[src/rtl/sa_pkg.sv]
// Shared constants, state encoding and skew-index helper for the systolic-array feed controller.
package sa_pkg;

  localparam int N         = 4;
  localparam int DW        = 10;
  localparam int CW        = 2 * DW;
  localparam int DRAIN_LEN = N;
  localparam int IW        = $clog2(N);
  localparam int TW        = $clog2(3 * N);
  localparam int FEED_LAST = 3 * N - 3;

  typedef enum logic [2:0] {
    IDLE  = 3'd0,
    CLR   = 3'd1,
    FEED  = 3'd2,
    DRAIN = 3'd3,
    DONE  = 3'd4
  } state_t;

  typedef struct packed {
    logic          vld;
    logic [IW-1:0] idx;
  } feed_t;

  // Element index a lane should present at step t; valid only while 0 <= t-lane < N.
  function automatic feed_t feed_idx(input logic [TW-1:0] t, input logic [IW-1:0] lane);
    feed_t         r;
    logic [TW-1:0] d;
    d     = t - TW'(lane);
    r.vld = (t >= TW'(lane)) && (d < TW'(N));
    r.idx = d[IW-1:0];
    return r;
  endfunction

endpackage

[src/rtl/sa_skew_lane.sv]
// One operand lane: selects the skewed element of its buffer row/column, zero outside its window.
module sa_skew_lane
  import sa_pkg::*;
(
  input  logic [TW-1:0]   t,
  input  logic            active,
  input  logic [IW-1:0]   lane,
  input  logic [N*DW-1:0] vec,
  output logic [DW-1:0]   elem
);

  feed_t sel_s;

  assign sel_s = feed_idx(t, lane);

  // Element select with zero gating outside the feed window
  always_comb begin
    elem = '0;
    if (active && sel_s.vld) begin
      elem = vec[int'(sel_s.idx) * DW +: DW];
    end else begin
      elem = '0;
    end
  end

endmodule

[src/rtl/sa_feed_ctrl.sv]
// Feed sequencer for an N x N systolic multiplier: buffers A/B, clears the array, drives skewed wavefronts.
// Optional SA_RUN_COUNT_EN adds a 16-bit completed-run counter output (run_cnt).
module sa_feed_ctrl
  import sa_pkg::*;
(
  input  logic            clk,
  input  logic            reset,
  input  logic            wr_en,
  input  logic            wr_sel,
  input  logic [IW-1:0]   wr_row,
  input  logic [IW-1:0]   wr_col,
  input  logic [DW-1:0]   wr_data,
  input  logic            start,
  output logic            busy,
  output logic            done,
  output logic            sa_clr,
  output logic [N*DW-1:0] a_bus,
  output logic [N*DW-1:0] b_bus
`ifdef SA_RUN_COUNT_EN
  ,
  output logic [15:0]     run_cnt
`endif
);

  state_t          state_r;
  logic [TW-1:0]   step_r;
  logic [DW-1:0]   a_buf_r [N][N];
  logic [DW-1:0]   b_buf_r [N][N];
  logic [N*DW-1:0] a_row_s [N];
  logic [N*DW-1:0] b_col_s [N];
  logic [N*DW-1:0] a_nxt_s;
  logic [N*DW-1:0] b_nxt_s;
  logic [TW-1:0]   lane_t_s;
  logic            lane_act_s;
  logic            wr_ok_s;

  // Lanes look one step ahead so the bus registers show step t during FEED step t.
  assign lane_t_s   = (state_r == CLR) ? {TW{1'b0}} : step_r + TW'(1);
  assign lane_act_s = (state_r == CLR) || ((state_r == FEED) && (step_r != TW'(FEED_LAST)));
  assign wr_ok_s    = (int'(wr_row) < N) && (int'(wr_col) < N);

  genvar gi, gk;
  generate
    for (gi = 0; gi < N; gi++) begin : g_lane
      for (gk = 0; gk < N; gk++) begin : g_el
        assign a_row_s[gi][gk*DW +: DW] = a_buf_r[gi][gk];
        assign b_col_s[gi][gk*DW +: DW] = b_buf_r[gk][gi];
      end

      sa_skew_lane u_a_lane (
        .t      (lane_t_s),
        .active (lane_act_s),
        .lane   (IW'(gi)),
        .vec    (a_row_s[gi]),
        .elem   (a_nxt_s[gi*DW +: DW])
      );

      sa_skew_lane u_b_lane (
        .t      (lane_t_s),
        .active (lane_act_s),
        .lane   (IW'(gi)),
        .vec    (b_col_s[gi]),
        .elem   (b_nxt_s[gi*DW +: DW])
      );
    end
  endgenerate

  // Run sequencer, buffer write port and registered outputs
  always_ff @(posedge clk or posedge reset) begin
    if (reset) begin
      state_r <= IDLE;
      step_r  <= '0;
      busy    <= 1'b0;
      done    <= 1'b0;
      sa_clr  <= 1'b0;
      a_bus   <= '0;
      b_bus   <= '0;
      for (int r = 0; r < N; r++) begin
        for (int c = 0; c < N; c++) begin
          a_buf_r[r][c] <= '0;
          b_buf_r[r][c] <= '0;
        end
      end
`ifdef SA_RUN_COUNT_EN
      run_cnt <= 16'd0;
`endif
    end else begin
      a_bus <= a_nxt_s;
      b_bus <= b_nxt_s;
      case (state_r)
        IDLE: begin
          done <= 1'b0;
          // A write coinciding with start lands before the run reads the buffers.
          if (wr_en && wr_ok_s) begin
            if (wr_sel) begin
              b_buf_r[wr_row][wr_col] <= wr_data;
            end else begin
              a_buf_r[wr_row][wr_col] <= wr_data;
            end
          end
          if (start) begin
            state_r <= CLR;
            sa_clr  <= 1'b1;
            busy    <= 1'b1;
            step_r  <= '0;
          end
        end
        CLR: begin
          sa_clr  <= 1'b0;
          step_r  <= '0;
          state_r <= FEED;
        end
        FEED: begin
          if (step_r == TW'(FEED_LAST)) begin
            step_r  <= '0;
            state_r <= DRAIN;
          end else begin
            step_r <= step_r + TW'(1);
          end
        end
        DRAIN: begin
          if (step_r == TW'(DRAIN_LEN - 1)) begin
            step_r  <= '0;
            state_r <= DONE;
            busy    <= 1'b0;
            done    <= 1'b1;
`ifdef SA_RUN_COUNT_EN
            run_cnt <= run_cnt + 16'd1;
`endif
          end else begin
            step_r <= step_r + TW'(1);
          end
        end
        DONE: begin
          done    <= 1'b0;
          state_r <= IDLE;
        end
        default: begin
          state_r <= IDLE;
          step_r  <= '0;
          busy    <= 1'b0;
          done    <= 1'b0;
          sa_clr  <= 1'b0;
        end
      endcase
    end
  end

endmodule
[config.mk]
export PLATFORM = asap7
export DESIGN_NAME = sa_feed_ctrl
export DESIGN_NICKNAME = d
export VERILOG_FILES = /design/src/rtl/sa_pkg.sv /design/src/rtl/sa_skew_lane.sv /design/src/rtl/sa_feed_ctrl.sv
export SDC_FILE = /design/constraint.sdc
export NUM_CORES = 1
export LEC_CHECK = 0
export ABC_AREA = 0
export BUFFER_PORTS_ARGS = -buffer_cell BUFx2_ASAP7_75t_R
export CAP_MARGIN = 25
export CORE_MARGIN = 1
export CORE_UTILIZATION = 30
export CORNER = TC
export DETAILED_ROUTE_END_ITERATION = 16
export GPL_TIMING_DRIVEN = 0
export PLACE_DENSITY = 0.51
export SLEW_MARGIN = 20
export SYNTH_ARGS = -nofsm -noshare
export SYNTH_HDL_FRONTEND = slang
export SYNTH_SLANG_ARGS = --single-unit
export TNS_END_PERCENT = 10
[constraint.sdc]
# times in ps, capacitances in fF
create_clock -name clk -period 1534 [get_ports clk]
set_clock_uncertainty 10 [all_clocks]
set_input_delay 76.7 -clock clk [delete_from_list [all_inputs] [get_ports clk]]
set_output_delay 76.7 -clock clk [all_outputs]
set_load 5 [all_outputs]
==> flow_metrics.tcl, run 1 <==
set metrics [dict create \
    status "complete, no violations" \
    start_kind "flop" \
    pre_cts_slack_ps 1179 \
    critPathTopFamily "buffers and inverters" \
    drv_slew 0 \
    worst_hold_path_type "input pin to flop" \
    switchingPower_uw 490 \
    p_per_area_nw_per_um2 3470 \
    dieArea_um2 1140 \
    worst_pin_slew_ps 115 \
    max_freq_ghz 2.96 \
    nFillCells 4729 \
    yosys_warnings 1 \
    cts_setup_buffers 0 \
    synth_top_area_frac 0.514 \
    numCtsBuffers 25 \
    grt_pass1_wl_um 12000 \
    min_period_ps 338 \
    synth_area_leaders "DFFASRHQNx1 (51%), OA21x2 (13%), NAND2x1 (5.9%)" \
    clock-sinks 410 \
    pwr-share-clk 0.200 \
    boundaryPins 102 \
    portBuffers 100 \
    ys_seq_area_frac 0.514 \
    tritoncts "done" \
    htreeDepth 1 \
    p_int_uw 725 \
    ctsRootBufferMaster "BUFx8" \
    synth_area_leader_cell "DFFASRHQNx1" \
    syn-mean-instance-area_um2 0.146 \
    crit_path_max_fanout 10 \
    core_um2 1000 \
    setup_ws_ps 1196 \
    hold_violations 0 \
    fin_crit_sh 0.221 \
    ys.flop_type "DFFASRHQNx1" \
    ir_worst_vdd_mv 1.93 \
    initial_core_util 0.302 \
    finish.net_count 2642 \
    dr.pass1.iters 4 \
    multiInputGateArea_um2 121 \
    path_class "flop to flop" \
    netSwitchingFraction 0.403 \
    rows 117 \
    drv_cap 0 \
    holdWs_ps 12.5 \
    critPathSlowestCell "DFFASRHQNx1" \
    antenna_cells 0 \
    synth_most_common_cell "DFFASRHQNx1" \
    synth_async_sr_flop_share 1.00 \
    area_delta_synth_final_pct 16.1 \
    cp.arrival_ps 404 \
    max_stage_delay_ps 67 \
    rsz0062_at_grt "false" \
    die_width_um 33.7 \
    synthCells 2065 \
    drt_iter0_markers 484 \
    grt_max_degree 46 \
    layout-drive-gt1-share 0.362 \
    fin_setup_tns_ps 0 \
    ys_types 35 \
    post_cts_resized 0 \
    p_leak_nw 258 \
    grt_pass1_vias 18822 \
    syn_area_um2 302 \
    cp_cell_sequence "BUFx6f, NAND2x1, BUFx2, OR5x1, BUFx2, NAND2x1, OA21x2" \
    cts.reportedPaths.clkPinSlew_ps 20 \
    finalCoreUtilization 0.350 \
    via_per_inst 7.21 \
    drtAntennaViolNets 0 \
    p_comb_frac 0.468 \
    hpwlAfterDp_um 5860 \
    ys_ff_latch 410 \
    pwr-share-seq 0.332 \
    required_ps 1600 \
    grtUsageTotal 0.0852 \
    drc_errors 0 \
    routed_wl_um 8290 \
    gp_congestion 0.598 \
    cts_buffer_depth 3 \
    ys_top_cells_by_count "DFFASRHQNx1 (410), OA21x2 (382), INVx1 (336)" \
    die_h_um 33.7 \
    clock_latency_ps 99 \
    wl_per_cell_um 2.82 \
    setup-violations-final 0 \
    regArea_um2 155 \
    relSlewSlack 0.640 \
    grt_overflow 0 \
    critPathBufInv 3 \
    cp-end-kind "flop" \
    vias 21161 \
]
==> per-layer routing <==
| metal | vias to the layer above | global-route usage | routed length, um |
|---|---|---|---|
| M5 | 0 | 0.0119 | 172 |
| M6 | 0 | 0 | 0 |
| M1 | 7451 | - | - |
| M7 | - | 0 | 0 |
| M4 | 111 | 0.0170 | 666 |
| M2 | 12426 | 0.215 | 3450 |
| M3 | 1173 | 0.172 | 4000 |
==> worst min-delay path: stages <==
cell and delay (ps):
BUFx2 19, AOI21x1 16, AO21x1 23
==> power by group through the flow <==
stage	logic (mW)	registers, mW	clock network (mW)
global placement	0.560	0.416	0
finish	0.569	0.404	0.243
global route	0.593	0.409	0.256
detailed placement	0.565	0.411	0
CTS	0.568	0.405	0.247
floorplan	0.449	0.409	0
==> final cells by class <==
cell class	instances	share of cell area
sequential	410	0.443
multi-input combinational	1166	0.344
tie	410	0.0511
inverter	338	0.0424
timing repair buffer	122	0.0347
buffer	150	0.0325
clock buffer	31	0.0248
tap	293	0.0244
clock inverter	14	0.00353
==> final timing paths <==
path / start / end / slack (ps) / cells after the start
hold reg to reg: a_buf_r[11] / a_bus[31] / 60 / 2
min in group asynchronous: reset / b_bus[37] / 15 / 4
max in group asynchronous: reset / a_buf_r[132] / 1277 / 7
setup reg to reg: state_r[1] / b_buf_r[8] / 1196 / 7
setup / recovery: state_r[1] / b_buf_r[8] / 1196 / 7
hold / removal: start / step_r[3] / 12 / 3
==> flip-flops by register name, indices dropped and copies added, names as in the netlist <==
register and cells:
a_buf_r 160, a_bus 40, b_buf_r 160, b_bus 40, busy 1, done 1, sa_clr 1, state_r 3
step_r 4
==> cell families after synthesis <==
kind of cell / count (synthesis) / share of synthesized area
flops: 410 / 0.514
compound gates: 645 / 0.237
buf+inv: 488 / 0.0867
simple gates: 520 / 0.161
other cells: 1 / 0.000145
xor+xnor: 1 / 0.000531
==> cells in the final DEF, fill, tap and decap left out, types with 2 or more instances in the layout <==
master / netlist / layout
INVx1: 336 / 335
NAND2x1: 205 / 205
OA211x2: 24 / 24
INVx3: 0 / 5
INVx6: 0 / 3
OR5x1: 9 / 9
BUFx6f: 4 / 4
AOI22x1: 40 / 40
BUFx8: 0 / 7
AO32x1: 63 / 63
BUFx24: 0 / 7
AND2x2: 8 / 8
NOR2x1: 24 / 24
OR3x1: 10 / 10
AND4x2: 2 / 2
AO22x1: 2 / 2
INVx2: 2 / 2
BUFx3: 8 / 8
BUFx2: 137 / 249
OR4x1: 4 / 4
BUFx16f: 0 / 25
AND3x1: 29 / 29
DFFASRHQNx1: 410 / 410
INVx4: 0 / 7
AO21x1: 68 / 68
AOI211x1: 40 / 40
BUFx10: 0 / 2
TIEHIx1: 1 / 410
OR2x2: 203 / 203
AOI21x1: 21 / 21
OA21x2: 382 / 382
AND5x2: 13 / 13
AND4x1: 10 / 10
OA31x2: 2 / 2
==> per-stage QoR <==
| step | cell area [um^2] | cells | power, mW |
|---|---|---|---|
| global route | 351 | 2934 | 1.26 |
| finish | 351 | 2934 | 1.22 |
| detailed placement | 340 | 2877 | 0.976 |
| CTS | 351 | 2933 | 1.22 |
| floorplan | 320 | 2474 | 0.858 |
| global placement | 336 | 2867 | 0.976 |
==> timing repair <==
action	in CTS	in global routing
endpoints found under the setup margin	0	0
endpoints found under the hold margin	53	2
hold buffers	11	1
Note: power is estimated with default switching activity, not from simulation.
==> inputs of run 2 (changes only) <==
==> constraint.sdc (replaced) <==
# times in ps, capacitances in fF
create_clock -name clk -period 350 [get_ports clk]
set_clock_uncertainty 10 [all_clocks]
set_input_delay 17.5 -clock clk [delete_from_list [all_inputs] [get_ports clk]]
set_output_delay 17.5 -clock clk [all_outputs]
set_load 5 [all_outputs]
==> flow_metrics.tcl, run 2 (same netlist as run 1, synthesis figures left out) <==
set metrics [dict create \
    grt_overflow 0 \
    numCtsBuffers 25 \
    dr.pass1.iters 4 \
    routed_wl_um 8260 \
    clock_latency_ps 97 \
    grt_max_degree 102 \
    cp.arrival_ps 402 \
    clock-sinks 410 \
    wl_m4_um 696 \
    drc_errors 0 \
    hold_violations 0 \
    portBuffers 100 \
    hpwlAfterDp_um 5770 \
    required_ps 420 \
    cp-end-kind "flop" \
    via_per_inst 7.23 \
    p_per_area_nw_per_um2 15100 \
    crit_path_max_fanout 10 \
    pre_cts_slack_ps 28.9 \
    p_leak_nw 258 \
    p_total_mw 5.31 \
    min_period_ps 332 \
    setup-violations-final 0 \
    dieArea_um2 1140 \
    cts_buffer_depth 3 \
    drt_iter0_markers 460 \
    initial_core_util 0.302 \
    wl_per_cell_um 2.78 \
    drtAntennaViolNets 0 \
    ir_worst_vdd_mv 7.29 \
    relSlewSlack 0.110 \
    htreeDepth 1 \
    start_kind "flop" \
    ctsRootBufferMaster "BUFx8" \
    boundaryPins 102 \
    gp_congestion 0.587 \
    final_cell_mix "DFFASRHQNx1 (410), TIEHIx1 (410), OA21x2 (382), INVx1 (335), BUFx2 (297)" \
    m2Wirelength_um 3400 \
    rows 117 \
    max_freq_ghz 3.01 \
    place_area_um2 338 \
    worst_pin_slew_ps 285 \
    grtUsageTotal 0.0847 \
    nFillCells 4751 \
    drv_slew 0 \
    final_area_um2 352 \
    holdWs_ps 4.77 \
    finish.net_count 2683 \
    vias 21475 \
    die_h_um 33.7 \
    reg_top3 "a_buf_r (160), b_buf_r (160)" \
    rrSetupSlack_ps 18 \
    layout-drive-gt1-share 0.371 \
    status "complete, no violations" \
    tritoncts "done" \
    grt_pass1_vias 19109 \
    drv_cap 0 \
    cts.reportedPaths.clkPinSlew_ps 18 \
    m3_length_um 4000 \
    area_delta_synth_final_pct 16.6 \
    grt_pass1_wl_um 12000 \
    path_class "flop to flop" \
    rsz0062_at_grt "false" \
    die_width_um 33.7 \
    antenna_cells 0 \
    worst_hold_path_type "input pin to flop" \
    core_um2 1000 \
    setup_ws_ps 18.1 \
    fin_crit_sh 0.948 \
]
run 2: layout make-up:
| cell class | instances | area, um^2 | area share |
|---|---|---|---|
| Sequential cell | 410 | 155 | 0.441 |
| Multi-Input combinational cell | 1166 | 121 | 0.342 |
| Tie cell | 410 | 17.9 | 0.0509 |
| Inverter | 338 | 15.0 | 0.0425 |
| Timing Repair Buffer | 163 | 13.8 | 0.0392 |
| Buffer | 150 | 11.4 | 0.0323 |
| Clock buffer | 33 | 8.76 | 0.0249 |
| Tap cell | 293 | 8.54 | 0.0242 |
| Clock inverter | 9 | 1.02 | 0.00290 |
run 2: what timing repair did:
item,4_1_cts,5_1_grt
hold buffers,58,0
setup buffers,0,0
hold endpoints to repair,471,0
run 2: critical path, cell delays in order (launching register included):
cell and delay (ps):
DFFASRHQNx1 66, BUFx6f 28, NAND2x1 14, BUFx2 35, OR5x1 56, BUFx2 45
NAND2x1 18, OA21x2 23, BUFx2 17
run 2: where the power goes:
| part | total, mW | switching (mW) | internal [mW] |
|---|---|---|---|
| Clock | 1.04 | 0.509 | 0.536 |
| Sequential | 1.77 | 0.209 | 1.56 |
| Combinational | 2.49 | 1.41 | 1.08 |
| Total | 5.31 | 2.13 | 3.18 |
run 2: path summary, 6_finish.rpt:
path	start	end	cells after the start
worst max-delay path	state_r[1]	a_buf_r[154]	8
worst min-delay path	wr_data[7]	a_buf_r[147]	5
worst max register to register	state_r[1]	a_buf_r[154]	8
worst min register to register	a_buf_r[115]	a_bus[15]	2
max in group asynchronous	reset	a_buf_r[129]	11
min in group asynchronous	reset	b_buf_r[3]	7
run 2: metrics by stage:
| stage | instances | util | setup TNS, ps |
|---|---|---|---|
| finish | 2972 | 0.352 | 0 |
| detailed placement | 2871 | 0.337 | 0 |
| global placement | 2867 | 0.335 | -32683 |
| CTS | 2971 | 0.351 | 0 |
| floorplan | 2474 | - | 0 |
| global route | 2972 | 0.352 | 0 |
run 2: routing by layer:
layer	up-vias	GRT usage
M1	7530	-
M2	12609	0.214
M3	1217	0.173
M4	117	0.0160
M5	2	0.0104
M6	0	0
M7	-	0
